Note: the PDK is modified. The flow below ran on IHP SG13G2 with a modified .lib file, in which the cells' delays, pin capacitances and power were randomly rescaled. The results are therefore not those of the original IHP SG13G2. The other PDK files (.lef, .gds, wire RC) are unchanged.

--- src/rtl/core_sequencer_pkg.sv ---
// Shared stage codes, FSM state encoding and helpers for the core sequencer.
package core_sequencer_pkg;

    localparam int unsigned NUM_STAGES = 5;

    typedef enum logic [1:0] {
        ST_IDLE,
        ST_WAIT,
        ST_HALT,
        ST_ERROR
    } seq_state_e;

    typedef enum logic [2:0] {
        STG_FETCH  = 3'd0,
        STG_DECODE = 3'd1,
        STG_EXEC   = 3'd2,
        STG_MEM    = 3'd3,
        STG_WRITE  = 3'd4
    } stage_e;

    function automatic logic [NUM_STAGES-1:0] stage_onehot(input stage_e stg);
        return NUM_STAGES'(1) << stg;
    endfunction

endpackage

--- src/rtl/core_sequencer_watchdog.sv ---
// Per-stage watchdog: counts enabled cycles since the last clear and flags
// the cycle in which the TIMEOUT-th count is reached.
module stage_watchdog #(
    parameter int unsigned TIMEOUT = 1024
) (
    input  logic clk,
    input  logic rstn,
    input  logic clr,
    input  logic en,
    output logic expire
);

    localparam int unsigned CW = $clog2(TIMEOUT) + 1;

    logic [CW-1:0] count_q, count_d;

    always_comb begin
        count_d = count_q;
        if (clr) begin
            count_d = '0;
        end else if (en && (count_q != '1)) begin
            count_d = count_q + CW'(1);
        end
    end

    assign expire = en && (count_q == CW'(TIMEOUT - 1));

    always_ff @(posedge clk) begin
        if (!rstn) begin
            count_q <= '0;
        end else begin
            count_q <= count_d;
        end
    end

endmodule

--- src/rtl/core_sequencer.sv ---
// Top-level control FSM of the multi-cycle core: issues one-cycle stage
// enables, waits for each done, and keeps cycle / retired-instruction counters.
module core_sequencer
    import core_sequencer_pkg::*;
#(
    parameter int unsigned TIMEOUT = 1024,
    parameter int unsigned CNT_W   = 32
) (
    input  logic             clk,
    input  logic             rstn,
    input  logic             run,
    output logic             fetch_enable,
    output logic             decode_enable,
    output logic             exec_enable,
    output logic             mem_enable,
    output logic             write_enable,
    input  logic             fetch_done,
    input  logic             decode_done,
    input  logic             exec_done,
    input  logic             mem_done,
    input  logic             write_done,
    input  logic             mem_skip,
    input  logic             halt_req,
    output logic             halted,
    output logic             error,
    output logic [2:0]       err_stage,
    output logic [CNT_W-1:0] cycle_count,
    output logic [CNT_W-1:0] instret
);

    seq_state_e              state_q, state_d;
    stage_e                  cur_q, cur_d;
    logic [NUM_STAGES-1:0]   en_q, en_d;
    logic                    skip_q, skip_d;
    logic                    hlt_q, hlt_d;
    logic                    halted_q, halted_d;
    logic                    error_q, error_d;
    logic [2:0]              err_stage_q, err_stage_d;
    logic [CNT_W-1:0]        cycle_q, cycle_d;
    logic [CNT_W-1:0]        instret_q, instret_d;
    logic                    done_cur;
    logic                    wd_clr, wd_en, wd_expire;

    always_comb begin
        case (cur_q)
            STG_FETCH:  done_cur = fetch_done;
            STG_DECODE: done_cur = decode_done;
            STG_EXEC:   done_cur = exec_done;
            STG_MEM:    done_cur = mem_done;
            STG_WRITE:  done_cur = write_done;
            default:    done_cur = 1'b0;
        endcase
    end

    stage_watchdog #(
        .TIMEOUT (TIMEOUT)
    ) u_watchdog (
        .clk    (clk),
        .rstn   (rstn),
        .clr    (wd_clr),
        .en     (wd_en),
        .expire (wd_expire)
    );

    always_comb begin
        state_d     = state_q;
        cur_d       = cur_q;
        en_d        = '0;
        skip_d      = skip_q;
        hlt_d       = hlt_q;
        halted_d    = halted_q;
        error_d     = error_q;
        err_stage_d = err_stage_q;
        cycle_d     = cycle_q;
        instret_d   = instret_q;
        wd_clr      = 1'b0;
        wd_en       = (state_q == ST_WAIT);

        if (state_q == ST_WAIT) begin
            cycle_d = cycle_q + CNT_W'(1);
        end

        case (state_q)
            ST_IDLE: begin
                if (run) begin
                    state_d = ST_WAIT;
                    cur_d   = STG_FETCH;
                    en_d    = stage_onehot(STG_FETCH);
                    wd_clr  = 1'b1;
                end
            end
            ST_WAIT: begin
                // A done on the current stage beats a same-cycle watchdog expiry.
                if (done_cur) begin
                    wd_clr = 1'b1;
                    case (cur_q)
                        STG_FETCH: begin
                            cur_d = STG_DECODE;
                            en_d  = stage_onehot(STG_DECODE);
                        end
                        STG_DECODE: begin
                            skip_d = mem_skip;
                            hlt_d  = halt_req;
                            cur_d  = STG_EXEC;
                            en_d   = stage_onehot(STG_EXEC);
                        end
                        STG_EXEC: begin
                            cur_d = skip_q ? STG_WRITE : STG_MEM;
                            en_d  = stage_onehot(skip_q ? STG_WRITE : STG_MEM);
                        end
                        STG_MEM: begin
                            cur_d = STG_WRITE;
                            en_d  = stage_onehot(STG_WRITE);
                        end
                        default: begin
                            instret_d = instret_q + CNT_W'(1);
                            if (hlt_q) begin
                                state_d  = ST_HALT;
                                halted_d = 1'b1;
                            end else if (run) begin
                                cur_d = STG_FETCH;
                                en_d  = stage_onehot(STG_FETCH);
                            end else begin
                                state_d = ST_IDLE;
                            end
                        end
                    endcase
                end else if (wd_expire) begin
                    state_d     = ST_ERROR;
                    error_d     = 1'b1;
                    err_stage_d = cur_q;
                end
            end
            default: ;
        endcase
    end

    always_ff @(posedge clk) begin
        if (!rstn) begin
            state_q     <= ST_IDLE;
            cur_q       <= STG_FETCH;
            en_q        <= '0;
            skip_q      <= 1'b0;
            hlt_q       <= 1'b0;
            halted_q    <= 1'b0;
            error_q     <= 1'b0;
            err_stage_q <= '0;
            cycle_q     <= '0;
            instret_q   <= '0;
        end else begin
            state_q     <= state_d;
            cur_q       <= cur_d;
            en_q        <= en_d;
            skip_q      <= skip_d;
            hlt_q       <= hlt_d;
            halted_q    <= halted_d;
            error_q     <= error_d;
            err_stage_q <= err_stage_d;
            cycle_q     <= cycle_d;
            instret_q   <= instret_d;
        end
    end

    assign fetch_enable  = en_q[STG_FETCH];
    assign decode_enable = en_q[STG_DECODE];
    assign exec_enable   = en_q[STG_EXEC];
    assign mem_enable    = en_q[STG_MEM];
    assign write_enable  = en_q[STG_WRITE];
    assign halted        = halted_q;
    assign error         = error_q;
    assign err_stage     = err_stage_q;
    assign cycle_count   = cycle_q;
    assign instret       = instret_q;

endmodule

--- config.mk ---
export PLATFORM = ihp-sg13g2
export DESIGN_NAME = core_sequencer
export DESIGN_NICKNAME = d
export VERILOG_FILES = /design/src/rtl/core_sequencer_pkg.sv /design/src/rtl/core_sequencer_watchdog.sv /design/src/rtl/core_sequencer.sv
export SDC_FILE = /design/constraint.sdc
export NUM_CORES = 1
export LEC_CHECK = 0
export ABC_AREA = 1
export BUFFER_PORTS_ARGS = -buffer_cell sg13g2_buf_2
export CAP_MARGIN = 15
export CORE_MARGIN = 30
export CORE_UTILIZATION = 25
export CTS_BUF_LIST = sg13g2_buf_4
export DETAILED_ROUTE_END_ITERATION = 8
export LIB_FILES = /design/modified/sg13g2_stdcell_typ_1p20V_25C.lib
export SYNTH_ARGS = -nofsm -noshare
export SYNTH_HDL_FRONTEND = slang
export SYNTH_SLANG_ARGS = --single-unit
--- constraint.sdc ---
create_clock -name clk -period 3.1 [get_ports clk]
set_input_delay 0.155 -clock clk [delete_from_list [all_inputs] [get_ports clk]]
set_output_delay 0.155 -clock clk [all_outputs]
set_load 0.05 [all_outputs]
--- ihp-sg13g2_excerpts/config.mk ---
# From ihp-sg13g2/config.mk (excerpt)
# A value set with ?= is a default, which the design's own settings replace.
export DONT_USE_CELLS += \
sg13g2_lgcp_1 \
sg13g2_sighold \
sg13g2_slgcp_1 \
sg13g2_dfrbp_2
export MIN_ROUTING_LAYER    ?= Metal2
export MAX_ROUTING_LAYER    ?= Metal5
--- ihp-sg13g2_excerpts/tech.lef ---
# From ihp-sg13g2/lef/sg13g2_tech.lef (excerpt)
LAYER Metal1
  TYPE ROUTING ;
  DIRECTION HORIZONTAL ;
  PITCH 0.42 ;
  WIDTH 0.16 ;
END Metal1
LAYER Metal2
  TYPE ROUTING ;
  DIRECTION VERTICAL ;
  PITCH 0.48 ;
  WIDTH 0.20 ;
END Metal2
LAYER Metal3
  TYPE ROUTING ;
  DIRECTION HORIZONTAL ;
  PITCH 0.42 ;
  WIDTH 0.20 ;
END Metal3
LAYER Metal4
  TYPE ROUTING ;
  DIRECTION VERTICAL ;
  PITCH 0.48 ;
  WIDTH 0.20 ;
END Metal4
LAYER Metal5
  TYPE ROUTING ;
  DIRECTION HORIZONTAL ;
  PITCH 0.42 ;
  WIDTH 0.20 ;
END Metal5
# From ihp-sg13g2/lef/sg13g2_stdcell.lef (excerpt)
SITE CoreSite
  CLASS CORE ;
  SIZE 0.48 BY 3.78 ;
END CoreSite
--- ihp-sg13g2_excerpts/setRC.tcl ---
# From ihp-sg13g2/setRC.tcl (excerpt)
# Resistance in kohm and capacitance in pF, per um of wire. Final timing uses extracted values instead.
set_layer_rc -layer Metal2 -resistance 2.53519E-03 -capacitance 1.69121E-04
set_layer_rc -layer Metal3 -resistance 1.54329E-03 -capacitance 1.82832E-04
set_layer_rc -layer Metal4 -resistance 6.31424E-04 -capacitance 1.66454E-04
set_layer_rc -layer Metal5 -resistance 6.84051E-04 -capacitance 8.57431E-05
set_wire_rc -signal -resistance 2.07259E-03 -capacitance 1.73072E-04
set_wire_rc -clock -resistance 2.48603E-03 -capacitance 1.44812E-04
--- ihp-sg13g2_excerpts/modified/cells.lib ---
/* Modified .lib (not the original IHP SG13G2 values) */
/* Excerpt of the modified library that the flow read. It holds, for a selection of cell families,
   the type with the most total area after synthesis. Some cells of the worst setup path after
   layout are included. Delay tables are given for some arcs of that path, cut to the rows and
   columns near its slews and loads. Of an arc's conditions, only those that set its delay on the
   path are kept. Further tables are examples, with their first few index points only. Everything
   else is left out. */
/* /design/modified/sg13g2_stdcell_typ_1p20V_25C.lib (modified) */
library (sg13g2_stdcell_typ_1p20V_25C) {
  delay_model : table_lookup;
  capacitive_load_unit (1,pf);
  leakage_power_unit : "1pW";
  time_unit : "1ns";
  voltage_unit : "1V";
  nom_voltage : 1.2;
  power_lut_template (POWER_7x7ds1) {
    variable_1 : input_transition_time;
    variable_2 : total_output_net_capacitance;
  }
  lu_table_template (TIMING_DELAY_7x7ds1) {
    variable_1 : input_net_transition;
    variable_2 : total_output_net_capacitance;
  }
  power_lut_template (passive_POWER_7x1ds1) {
    variable_1 : input_transition_time;
  }
  cell (sg13g2_a21oi_1) {
    area : 9.072;
    cell_leakage_power : 210.638;
    pin (Y) {
      direction : "output";
      function : "!((A1*A2)+B1)";
      timing () {
        related_pin : "A1";
        timing_sense : negative_unate;
        timing_type : combinational;
        cell_rise (TIMING_DELAY_7x7ds1) {
          index_1 ("0.0186, 0.0966");
          index_2 ("0.001, 0.0234, 0.039");
          values ( \
            "0.0525394, 0.200147, 0.300984", \
            "0.0813655, 0.236501, 0.337813" \
          );
        }
      }
    }
    pin (A1) {
      direction : "input";
      capacitance : 0.00304406;
      rise_capacitance : 0.00301578;
      fall_capacitance : 0.00307234;
    }
    pin (A2) {
      direction : "input";
      capacitance : 0.00307998;
      rise_capacitance : 0.00312678;
      fall_capacitance : 0.00303319;
    }
    pin (B1) {
      direction : "input";
      capacitance : 0.00290707;
      rise_capacitance : 0.00297829;
      fall_capacitance : 0.00283587;
    }
  }
  cell (sg13g2_and4_1) {
    area : 14.5152;
    cell_leakage_power : 302.299;
    pin (X) {
      direction : "output";
      function : "(A*B*C*D)";
      timing () {
        related_pin : "A";
        timing_sense : positive_unate;
        timing_type : combinational;
        cell_rise (TIMING_DELAY_7x7ds1) {
          index_1 ("0.0186, 0.0966");
          index_2 ("0.001, 0.0234");
          values ( \
            "0.13085, 0.226147", \
            "0.165439, 0.261525" \
          );
        }
      }
    }
    pin (A) {
      direction : "input";
      capacitance : 0.00220389;
      rise_capacitance : 0.00219145;
      fall_capacitance : 0.00221632;
    }
    pin (B) {
      direction : "input";
      capacitance : 0.00232108;
      rise_capacitance : 0.00235314;
      fall_capacitance : 0.00228902;
    }
    pin (C) {
      direction : "input";
      capacitance : 0.00231681;
      rise_capacitance : 0.00235752;
      fall_capacitance : 0.00227609;
    }
    pin (D) {
      direction : "input";
      capacitance : 0.00232421;
      rise_capacitance : 0.0023737;
      fall_capacitance : 0.00227471;
    }
  }
  cell (sg13g2_buf_1) {
    area : 7.2576;
    cell_leakage_power : 176.507;
    pin (X) {
      direction : "output";
      function : "A";
      timing () {
        related_pin : "A";
        timing_sense : positive_unate;
        timing_type : combinational;
        cell_fall (TIMING_DELAY_7x7ds1) {
          index_1 ("0.0186, 0.0966, 0.174");
          index_2 ("0.001, 0.0234, 0.039");
          values ( \
            "0.0779935, 0.159679, 0.211306", \
            "0.126512, 0.210361, 0.262086", \
            "0.156023, 0.241927, 0.293813" \
          );
        }
      }
    }
    pin (A) {
      direction : "input";
      capacitance : 0.00196915;
      rise_capacitance : 0.00199468;
      fall_capacitance : 0.00194362;
    }
  }
  cell (sg13g2_dfrbpq_1) {
    area : 48.9888;
    cell_leakage_power : 1138.45;
    pin (Q) {
      direction : "output";
      function : "IQ";
      timing () {
        related_pin : "CLK";
        timing_sense : non_unate;
        timing_type : rising_edge;
        cell_fall (TIMING_DELAY_7x7ds1) {
          index_1 ("0.0186, 0.0966, 0.174");
          index_2 ("0.001, 0.0234, 0.039");
          values ( \
            "0.203656, 0.276036, 0.321725", \
            "0.2533, 0.325846, 0.371716", \
            "0.286674, 0.359181, 0.405001" \
          );
        }
      }
    }
    pin (CLK) {
      direction : "input";
      capacitance : 0.00204956;
      rise_capacitance : 0.00219732;
      fall_capacitance : 0.00187718;
      internal_power () {
        rise_power (passive_POWER_7x1ds1) {
          index_1 ("0.0186, 0.0966");
          values ( \
            "0.0162388, 0.0156709" \
          );
        }
      }
    }
    pin (D) {
      direction : "input";
      capacitance : 0.00105052;
      rise_capacitance : 0.00104305;
      fall_capacitance : 0.00105799;
    }
    pin (RESET_B) {
      direction : "input";
      capacitance : 0.00376413;
      rise_capacitance : 0.00377148;
      fall_capacitance : 0.003758;
    }
    ff (IQ,IQN) {
      clear : "RESET_B'";
      clocked_on : "CLK";
      next_state : "D";
    }
  }
  cell (sg13g2_inv_1) {
    area : 5.4432;
    cell_leakage_power : 90.0946;
    pin (Y) {
      direction : "output";
      function : "!(A)";
      internal_power () {
        related_pin : "A";
        rise_power (POWER_7x7ds1) {
          index_1 ("0.0186, 0.0966, 0.174");
          index_2 ("0.001, 0.0234, 0.039");
          values ( \
            "0.00177649, 0.00228446, 0.00227748", \
            "0.00177597, 0.00200169, 0.00209139", \
            "0.00199064, 0.00193653, 0.00199071" \
          );
        }
      }
    }
    pin (A) {
      direction : "input";
      capacitance : 0.00212191;
      rise_capacitance : 0.00216021;
      fall_capacitance : 0.00208363;
    }
  }
  cell (sg13g2_inv_2) {
    area : 7.2576;
    pin (Y) {
      direction : "output";
      function : "!(A)";
      timing () {
        related_pin : "A";
        timing_sense : negative_unate;
        timing_type : combinational;
        cell_rise (TIMING_DELAY_7x7ds1) {
          index_1 ("0.0186, 0.0966");
          index_2 ("0.001, 0.0468, 0.078");
          values ( \
            "0.0246769, 0.116337, 0.176018", \
            "0.0464556, 0.174868, 0.236942" \
          );
        }
      }
    }
    pin (A) {
      direction : "input";
      capacitance : 0.00419941;
      rise_capacitance : 0.00427454;
      fall_capacitance : 0.00412428;
    }
  }
  cell (sg13g2_nand2_1) {
    area : 7.2576;
    cell_leakage_power : 130.805;
    pin (Y) {
      direction : "output";
      function : "!(A*B)";
    }
    pin (A) {
      direction : "input";
      capacitance : 0.00213559;
      rise_capacitance : 0.00216645;
      fall_capacitance : 0.00210472;
    }
    pin (B) {
      direction : "input";
      capacitance : 0.00220381;
      rise_capacitance : 0.00229106;
      fall_capacitance : 0.00211655;
    }
  }
  cell (sg13g2_nand2_2) {
    area : 10.8864;
    pin (Y) {
      direction : "output";
      function : "!(A*B)";
      timing () {
        related_pin : "A";
        timing_sense : negative_unate;
        timing_type : combinational;
        cell_fall (TIMING_DELAY_7x7ds1) {
          index_1 ("0.0186, 0.0966, 0.174, 0.3294");
          index_2 ("0.001, 0.0468, 0.078");
          values ( \
            "0.0394178, 0.182452, 0.276879", \
            "0.0691032, 0.241237, 0.336811", \
            "0.0858523, 0.292297, 0.393735", \
            "0.108396, 0.372632, 0.491213" \
          );
        }
      }
    }
    pin (A) {
      direction : "input";
      capacitance : 0.0041378;
      rise_capacitance : 0.00420632;
      fall_capacitance : 0.00406928;
    }
    pin (B) {
      direction : "input";
      capacitance : 0.00422772;
      rise_capacitance : 0.00440471;
      fall_capacitance : 0.00405072;
    }
  }
  cell (sg13g2_nor2_1) {
    area : 7.2576;
    cell_leakage_power : 217.26;
    pin (Y) {
      direction : "output";
      function : "!(A+B)";
      internal_power () {
        related_pin : "B";
        rise_power (POWER_7x7ds1) {
          index_1 ("0.0186, 0.0966");
          index_2 ("0.001, 0.0234, 0.039");
          values ( \
            "0.00414377, 0.00491882, 0.00492347", \
            "0.00398902, 0.00444894, 0.00451483" \
          );
        }
      }
    }
    pin (A) {
      direction : "input";
      capacitance : 0.00212848;
      rise_capacitance : 0.00210853;
      fall_capacitance : 0.00214843;
    }
    pin (B) {
      direction : "input";
      capacitance : 0.00204334;
      rise_capacitance : 0.00209494;
      fall_capacitance : 0.00199174;
    }
  }
  cell (sg13g2_nor2_2) {
    area : 10.8864;
    pin (Y) {
      direction : "output";
      function : "!(A+B)";
      timing () {
        related_pin : "B";
        timing_sense : negative_unate;
        timing_type : combinational;
        cell_rise (TIMING_DELAY_7x7ds1) {
          index_1 ("0.0186, 0.0966, 0.174, 0.3294, 0.6408");
          index_2 ("0.001, 0.0234");
          values ( \
            "0.0462807, 0.147983", \
            "0.0768615, 0.198531", \
            "0.0925975, 0.240803", \
            "0.114421, 0.305446", \
            "0.143073, 0.397115" \
          );
        }
      }
    }
    pin (A) {
      direction : "input";
      capacitance : 0.00406232;
      rise_capacitance : 0.00403032;
      fall_capacitance : 0.00409433;
    }
    pin (B) {
      direction : "input";
      capacitance : 0.00392302;
      rise_capacitance : 0.00402578;
      fall_capacitance : 0.00382026;
    }
  }
  cell (sg13g2_o21ai_1) {
    area : 9.072;
    cell_leakage_power : 186.161;
    pin (Y) {
      direction : "output";
      function : "!((A1+A2)*B1)";
      timing () {
        related_pin : "A1";
        timing_sense : negative_unate;
        timing_type : combinational;
        cell_rise (TIMING_DELAY_7x7ds1) {
          index_1 ("0.0186, 0.0966");
          index_2 ("0.001, 0.0234");
          values ( \
            "0.0802098, 0.268352", \
            "0.114418, 0.307238" \
          );
        }
      }
    }
    pin (A1) {
      direction : "input";
      capacitance : 0.00259609;
      rise_capacitance : 0.00266742;
      fall_capacitance : 0.00252477;
    }
    pin (A2) {
      direction : "input";
      capacitance : 0.00257226;
      rise_capacitance : 0.00271621;
      fall_capacitance : 0.00242832;
    }
    pin (B1) {
      direction : "input";
      capacitance : 0.00247142;
      rise_capacitance : 0.00254071;
      fall_capacitance : 0.00240212;
    }
  }
  cell (sg13g2_tiehi) {
    area : 7.2576;
    cell_leakage_power : 105.1;
    pin (L_HI) {
      direction : "output";
      function : "1";
    }
  }
  cell (sg13g2_xnor2_1) {
    area : 14.5152;
    cell_leakage_power : 249.302;
    pin (Y) {
      direction : "output";
      function : "!(A^B)";
      timing () {
        related_pin : "B";
        timing_sense : positive_unate;
        timing_type : combinational;
        when : "A";
        cell_fall (TIMING_DELAY_7x7ds1) {
          index_1 ("0.0186, 0.0966, 0.174");
          index_2 ("0.001, 0.0234, 0.039");
          values ( \
            "0.105752, 0.239889, 0.333414", \
            "0.152818, 0.290503, 0.384351", \
            "0.18338, 0.322765, 0.41658" \
          );
        }
      }
    }
    pin (A) {
      direction : "input";
      capacitance : 0.00579044;
      rise_capacitance : 0.00582463;
      fall_capacitance : 0.00575626;
    }
    pin (B) {
      direction : "input";
      capacitance : 0.00524096;
      rise_capacitance : 0.0052629;
      fall_capacitance : 0.00521902;
    }
  }
}
The following results are with the modified .lib, not the original.
* Word level (Yosys, flattened, before mapping)
Cells that the tools add are included.
** Operators by class
- Mux-type cells :: 22
- Add/sub/neg operators :: 3
- Bitwise logic cells :: 3
- Shift operators :: 1
- Equal/unequal tests :: 13
- Reductions and logical operators :: 13
** Operator list (count)
- 32-bit by 1-bit adder with 32-bit output (second input constant) :: 2
- 5-bit one-hot mux with 4 select lines :: 1
- 2-bit 2-to-1 mux :: 6
- 3-bit 2-to-1 mux :: 4
- 3-bit one-hot mux with 4 select lines :: 1
- 3-bit AND reduction :: 4
- 11-bit by 1-bit adder with 11-bit output (second input constant) :: 1
- 11-bit by 10-bit equality test with 1-bit output (second input constant) :: 1
- 11-bit inequality test (second input constant) :: 1
- 5-bit 2-to-1 mux :: 2
- 5-bit one-hot mux with 2 select lines :: 1
- 3-bit by 2-bit equality test with 1-bit output (second input constant) :: 2
- 3-bit inequality test (second input constant) :: 2
- 6-bit inequality test (second input constant) :: 1
- 3-bit one-hot mux with 2 select lines :: 1
- 1-bit one-hot mux with 5 select lines :: 1
- 5-bit AND reduction :: 1
- 1-bit by 3-bit left shift with 5-bit output (first input constant) :: 1
- 2-bit inequality test (second input constant) :: 2
- 4-bit inequality test (second input constant) :: 1
- 2-bit one-hot mux with 2 select lines :: 1
- 4-bit AND reduction :: 1
- 4-bit OR reduction :: 1
- 3-bit by 1-bit equality test with 1-bit output (second input constant) :: 1
- other kinds (10) :: 15
** Word-level totals
- Logic and storage cells :: 66
- Bits in registers :: 92

* Logic depth before layout (Yosys ltp)
- Depth after elaboration :: 5
- Gate-level depth with buffers :: 27
- Depth with buffers taken out :: 27

* By module
From an unflattened synthesis, not the netlist that was laid out.
** Second synthesis, totals
- Cell total of the unflattened synthesis :: 548
- Area, all modules :: 8199.2 sq um
** Modules (own cells, without submodules)
- core_sequencer :: instances 1, area each 7065.2 sq um, seq. area each 3968.1 sq um, cells an instance 469
- stage_watchdog :: instances 1, area each 1134.0 sq um, seq. area each 538.9 sq um, cells an instance 79

* Worst setup path after synthesis
No wires, ideal clock.
- Path type :: register -> register
- Start point :: register instret_q[0] (netlist: instret[0])
- End point :: register instret_q[27] (netlist: instret[27])
- Path slack :: -549 ps
- Library setup time :: 170 ps
- Period minus slack after synthesis :: 3649 ps
- Path buffers :: 0
- Cell stages (with the launch flop) :: 28
- Data arrival time :: 3479 ps
- Cells stage by stage :: dfrbpq_1 > nand2_1 > nor2_1 > nand3_1 > nor2b_1 > nand3_1 > nor2b_2 > nand2_2 > nor2b_1 > nand2_2 > nor2b_2 > nand2_2 > nor2_2 > nand2_2 > nor2b_1 > nand2_2 > nor2b_2 > nand2_2 > nor2b_2 > nand2_2 > nor2_1 > nand2_2 > nor2_2 > nand2_2 > nor2b_1 > nand2_2 > xnor2_1 > nor2_1
** Between the ends
- Cells in the longest elaborated chain, start to end :: 1
** Ends and longest elaborated chain
- start: declaration :: RTL line core_sequencer.sv:40 : logic [CNT_W-1:0] instret_q, instret_d;
- start signal: assignment :: RTL line core_sequencer.sv:160 : instret_q <= instret_d;
- 32-bit by 1-bit adder with 32-bit output :: RTL line core_sequencer.sv:116 : instret_d = instret_q + CNT_W'(1);
No other way between the ends.
A chain may end at the register's enable or synchronous reset.

* The excerpt's cells in the synthesized netlist
** Instances and area
- dfrbpq_1 :: count 92, area 4507.0 sq um
- nor2_1 :: count 96, area 696.7 sq um
- inv_1 :: count 67, area 364.7 sq um
- nand2_1 :: count 43, area 312.1 sq um
- a21oi_1 :: count 18, area 163.3 sq um
- nand2_2 :: count 11, area 119.8 sq um
- o21ai_1 :: count 9, area 81.6 sq um
- xnor2_1 :: count 5, area 72.6 sq um
- buf_1 :: count 8, area 58.1 sq um
- nor2_2 :: count 4, area 43.5 sq um
- and4_1 :: count 2, area 29.0 sq um
- inv_2 :: count 2, area 14.5 sq um
- tiehi :: count 1, area 7.3 sq um
- types not in the excerpt (18) :: count 139, area 1404.2 sq um
- total :: count 497, area 7874.4 sq um

* Cell delays on the worst setup path of the routed design
Loads are pin plus wire capacitance. Wire resistance can move a delay away from a plain table lookup.
** Launch
- Path type :: register -> register
- Clock arrival at the launching flip-flop :: 0.4614 ns
** Arcs
- dfrbpq_1 :: timing arc CLK to Q, transitions rise to fall, wire delay to the input 0.0000 ns, slew at the input 0.0687 ns, fanout 2, load capacitance 0.0084 pF, cell delay 0.2596 ns, arrival at the output 0.7210 ns
- inv_2 :: timing arc A to Y, transitions fall to rise, wire delay to the input 0.0001 ns, slew at the input 0.0459 ns, fanout 2, load capacitance 0.0054 pF, cell delay 0.0422 ns, arrival at the output 0.7633 ns
- nand4_1 :: timing arc B to Y, transitions rise to fall, wire delay to the input 0.0000 ns, slew at the input 0.0319 ns, fanout 2, load capacitance 0.0123 pF, cell delay 0.2353 ns, arrival at the output 0.9986 ns
- nor2_2 :: timing arc B to Y, transitions fall to rise, wire delay to the input 0.0002 ns, slew at the input 0.2332 ns, fanout 2, load capacitance 0.0171 pF, cell delay 0.2190 ns, arrival at the output 1.2178 ns
- nand3_1 :: timing arc A to Y, transitions rise to fall, wire delay to the input 0.0005 ns, slew at the input 0.1831 ns, fanout 2, load capacitance 0.0083 pF, cell delay 0.2017 ns, arrival at the output 1.4199 ns
- buf_1 :: timing arc A to X, transitions fall to fall, wire delay to the input 0.0001 ns, slew at the input 0.1599 ns, fanout 1, load capacitance 0.0053 pF, cell delay 0.1670 ns, arrival at the output 1.5870 ns
- nor2b_2 :: timing arc A to Y, transitions fall to rise, wire delay to the input 0.0000 ns, slew at the input 0.0454 ns, fanout 2, load capacitance 0.0081 pF, cell delay 0.0887 ns, arrival at the output 1.6757 ns
- nand2_2 :: timing arc A to Y, transitions rise to fall, wire delay to the input 0.0001 ns, slew at the input 0.0802 ns, fanout 2, load capacitance 0.0076 pF, cell delay 0.0868 ns, arrival at the output 1.7626 ns
- nor2b_2 :: timing arc A to Y, transitions fall to rise, wire delay to the input 0.0001 ns, slew at the input 0.0632 ns, fanout 2, load capacitance 0.0079 pF, cell delay 0.0959 ns, arrival at the output 1.8586 ns
- nand2_2 :: timing arc A to Y, transitions rise to fall, wire delay to the input 0.0000 ns, slew at the input 0.0843 ns, fanout 2, load capacitance 0.0074 pF, cell delay 0.0879 ns, arrival at the output 1.9466 ns
- nor2b_2 :: timing arc A to Y, transitions fall to rise, wire delay to the input 0.0001 ns, slew at the input 0.0635 ns, fanout 2, load capacitance 0.0072 pF, cell delay 0.0924 ns, arrival at the output 2.0390 ns
- nand2_2 :: timing arc A to Y, transitions rise to fall, wire delay to the input 0.0001 ns, slew at the input 0.0802 ns, fanout 2, load capacitance 0.0069 pF, cell delay 0.0841 ns, arrival at the output 2.1232 ns
- (+4 left out)
- nor2b_2 :: timing arc A to Y, transitions fall to rise, wire delay to the input 0.0001 ns, slew at the input 0.0633 ns, fanout 2, load capacitance 0.0076 pF, cell delay 0.0944 ns, arrival at the output 2.5955 ns
- nand2_2 :: timing arc A to Y, transitions rise to fall, wire delay to the input 0.0001 ns, slew at the input 0.0826 ns, fanout 2, load capacitance 0.0075 pF, cell delay 0.0874 ns, arrival at the output 2.6829 ns
- nor2b_2 :: timing arc A to Y, transitions fall to rise, wire delay to the input 0.0001 ns, slew at the input 0.0633 ns, fanout 2, load capacitance 0.0070 pF, cell delay 0.0918 ns, arrival at the output 2.7748 ns
- nand2_2 :: timing arc A to Y, transitions rise to fall, wire delay to the input 0.0000 ns, slew at the input 0.0795 ns, fanout 2, load capacitance 0.0097 pF, cell delay 0.0940 ns, arrival at the output 2.8688 ns
- nor2_2 :: timing arc B to Y, transitions fall to rise, wire delay to the input 0.0001 ns, slew at the input 0.0703 ns, fanout 2, load capacitance 0.0087 pF, cell delay 0.1060 ns, arrival at the output 2.9749 ns
- nand2_2 :: timing arc A to Y, transitions rise to fall, wire delay to the input 0.0001 ns, slew at the input 0.0894 ns, fanout 2, load capacitance 0.0070 pF, cell delay 0.0887 ns, arrival at the output 3.0638 ns
- nor2_2 :: timing arc B to Y, transitions fall to rise, wire delay to the input 0.0001 ns, slew at the input 0.0636 ns, fanout 2, load capacitance 0.0075 pF, cell delay 0.0966 ns, arrival at the output 3.1604 ns
- nand2_2 :: timing arc A to Y, transitions rise to fall, wire delay to the input 0.0001 ns, slew at the input 0.0812 ns, fanout 2, load capacitance 0.0067 pF, cell delay 0.0840 ns, arrival at the output 3.2444 ns
- nor2b_2 :: timing arc A to Y, transitions fall to rise, wire delay to the input 0.0000 ns, slew at the input 0.0604 ns, fanout 3, load capacitance 0.0105 pF, cell delay 0.1069 ns, arrival at the output 3.3514 ns
- nand2_2 :: timing arc A to Y, transitions rise to fall, wire delay to the input 0.0001 ns, slew at the input 0.0976 ns, fanout 2, load capacitance 0.0080 pF, cell delay 0.0955 ns, arrival at the output 3.4470 ns
- xnor2_1 :: timing arc B to Y, transitions fall to fall, wire delay to the input 0.0000 ns, slew at the input 0.0686 ns, fanout 1, load capacitance 0.0026 pF, cell delay 0.1454 ns, arrival at the output 3.5924 ns
- nor2_1 :: timing arc B to Y, transitions fall to rise, wire delay to the input 0.0000 ns, slew at the input 0.0588 ns, fanout 1, load capacitance 0.0020 pF, cell delay 0.0791 ns, arrival at the output 3.6716 ns
** End of the path
- Data arrival time :: 3.6716 ns
- Required time :: 3.4004 ns
- Path slack :: -0.2711 ns

The following results are with the modified .lib, not the original.
==> flow_summary.ini <==
[run_status]
status = finished, violations left
violations = max-fanout violations, negative setup slack

[synth]
ys.flop_type = dfrbpq_1
synth.avg_cell_area_um2 = 15.8
ys_top_cells_by_area = dfrbpq_1 (57%), nor2_1 (8.8%), nor3_1 (7.8%)
synth-seq-cells = 92
ys_warn_count = 1
syn_area_um2 = 7870
yosys.area.top_type = dfrbpq_1
synthCells = 497
synth_top_area_share_pct = 57.2
synth.yosys.seq_area_share_pct = 57.2
synth_cell_types = 31

[routing]
via_per_inst = 4.80
wl_metal2_um = 9590
wirelength_um = 17300
first_iter_violations = 195
top_layer_used = Metal4
dr_wl_metal4_um = 417
ant_nets = 0
drt_first_pass_iters = 6
drcViolationCount = 0
num_vias = 3930
route.detailed.wl_per_inst_um = 21.2
metal3_length_um = 7340

[placement]
pre_cts_ws_ns = -0.217
gp_congestion = 0.502
post_dp_cell_area_um2 = 9630
hpwl_um = 13200
io_buffer_count = 83

[layout]
final_cell_mix = buf_1 (116), tiehi (92), nor2_1 (87), buf_2 (87), dfrbpq_1 (85)
nets = 816
drive_gt1_share_pct = 21.9
antenna_cells = 0
final_common_cell = buf_1
area_delta_synth_final_pct = 35.9
final_area_um2 = 10700

[cts]
clk_pin_slew_worst_paths_ns = 0.07
h-tree-depth = 4
cts_tree = built
numCtsBuffers = 17
cts_root_buffer = buf_4
cts_sinks = 92
ctsLongestPathBuffers = 2
clock_latency_ns = 0.47

[power]
netSwitchingFraction_pct = 10.8
finalPower_mw = 3.06
power_frac_comb_pct = 4.8
switchingPower_mw = 0.329
irDropWorstVdd_mv = 3.48
leakagePower_nw = 2350
p_seq_share_pct = 77.6
p_int_mw = 2.72
powerDensity_nw_per_um2 = 286
power_frac_clock_pct = 17.5

[worst_setup_path]
r2r_cells = 27
setup.worst_path.end_class = flop
start_kind = flop
crit_buf_inv = 2
critPathTopFamily = simple AND/OR/NAND/NOR gates
slowest_stage = dfrbpq_1
r2r-end = instret[27]
reg2reg_slack_ns = -0.27
crit_path_frequent_cell = nand2_2
worstPathArrival_ns = 3.67
cp_slowest_stage_delay_ns = 0.26
path_depth = 27
path_max_fanout = 3
timing.critical_path.from = cur_q[1]
timing.rr.start = cur_q[1]
critPathCapture = instret[27]
cp_data_required_time_ns = 3.40
path_class = reg2reg

[floorplan]
die_h_um = 237
coreArea_um2 = 30800
rows = 46
io_pins = 84
initial_core_util_pct = 25.6
tap_cells = 0
die_area_um2 = 56400
die_w_um = 237

[sta]
finalSetupViolCount = 9
fmax_mhz = 297
relSlewSlack_pct = 85.3
drv_fanout = 1
finalCriticalPeriod_ns = 3.37
hold_viol_final = 0
finClkSkew_ns = 0.0109
finalCritPeriodShare_pct = 109
fin_ws_ns = -0.271
worst_slew_pin_slew_ns = 0.370
finalMaxSlewViolations = 0
rsz0062_at_grt = true

[global_route]
grt_remaining_overflow = 0
grtUsageTotal_pct = 4.36
grt_pass1_vias = 4167
antenna_found_initial = 0
grt_max_degree = 17
grt_pass1_wl_um = 27000

[job]
drv_cap = 0

[min_path]
hp-class = in2reg
-- registers in the layout, summed over array words and instances, names as in the netlist --
name / cells
cycle_count: 32
instret: 32
u_watchdog.count_q: 11
en_q: 5
cur_q: 3
err_stage: 3
state_q: 2
error: 1
halted: 1
hlt_q: 1
skip_q: 1
-- logic make-up (layout without fill, tap and decap cells) --
logic type | after synthesis | after routing | share of synthesized area (%)
buffers and inverters | 81 | 312 | 6.20
other | 1 | 92 | 0.0922
AO/OA/AOI/OAI | 32 | 32 | 3.87
flip-flops | 92 | 92 | 57.2
XOR/XNOR | 6 | 6 | 1.11
AND/OR/NAND/NOR | 285 | 285 | 31.5
-- stage by stage --
step / hold slack, ns / setup TNS, ns / std cells / util (%)
finish: 0.146 / -1.32 / 819 / 34.7
global route: 0.110 / -8.47 / 819 / 34.7
CTS: 0.0736 / -1.05 / 831 / 34.7
detailed placement: 0.376 / -1.12 / 715 / 31.3
global placement: 0.368 / -0.472 / 715 / 31.3
floorplan: 0.282 / -1.04 / 588 / -
-- metal layers --
layer / vias up / GRT usage, %
Metal1: 2219 / -
Metal4: 0 / 0.165
Metal5: - / 0
Metal2: 1644 / 11.1
Metal3: 67 / 6.65
-- worst min path at each step --
stage / start / endpoint / slack, ns / depth (start not counted)
floorplan: rstn / en_q[0] / 0.28 / 2
global placement: halted / halted / 0.37 / 2
detailed placement: u_watchdog.count_q[9] / u_watchdog.count_q[9] / 0.38 / 2
CTS: run / en_q[0] / 0.07 / 5
global route: decode_done / skip_q / 0.11 / 4
finish: run / en_q[0] / 0.15 / 5
-- cell usage after synthesis (7+ instances only) --
cell / instances
a21oi_1: 18
nand3_1: 12
nand2_2: 11
dfrbpq_1: 92
nand2_1: 43
buf_1: 8
nor2b_1: 15
nor3_1: 68
nand4_1: 10
o21ai_1: 9
inv_1: 67
nor3_2: 7
nor2_1: 96
-- final cells by class --
class / count / area (um2)
fillers: 2053 / 20100
clock inverters: 15 / 81.6
inverters: 71 / 417
multi-input cells: 323 / 3040
tie cells: 92 / 668
clock buffers: 17 / 247
flip-flops and latches: 92 / 4520
repair buffers: 209 / 1730
-- tightest hold or removal path: stages --
cell     delay, ns
buf_2         0.08
inv_1         0.08
nor3_1        0.11
nand2_1       0.07
a21oi_1       0.08
-- power groups by stage --
stage	clock (mW)	sequential [mW]	combinational (mW)
after floorplan	0	2.43	0.0772
after global placement	0	2.42	0.128
after detailed placement	0	2.42	0.128
after CTS	0.565	2.37	0.140
after global routing	0.611	2.36	0.165
final	0.536	2.37	0.148
-- timing repair --
| item | CTS | global route |
|---|---|---|
| endpoints found under the hold margin | 6 | 0 |
| gates resized for setup | 13 | 24 |
| setup buffers | 79 | 15 |
| hold buffers | 6 | 0 |
| pin swaps | 2 | 12 |
| setup endpoints to repair | 12 | 53 |
Note: power is estimated with default switching activity, not from simulation.
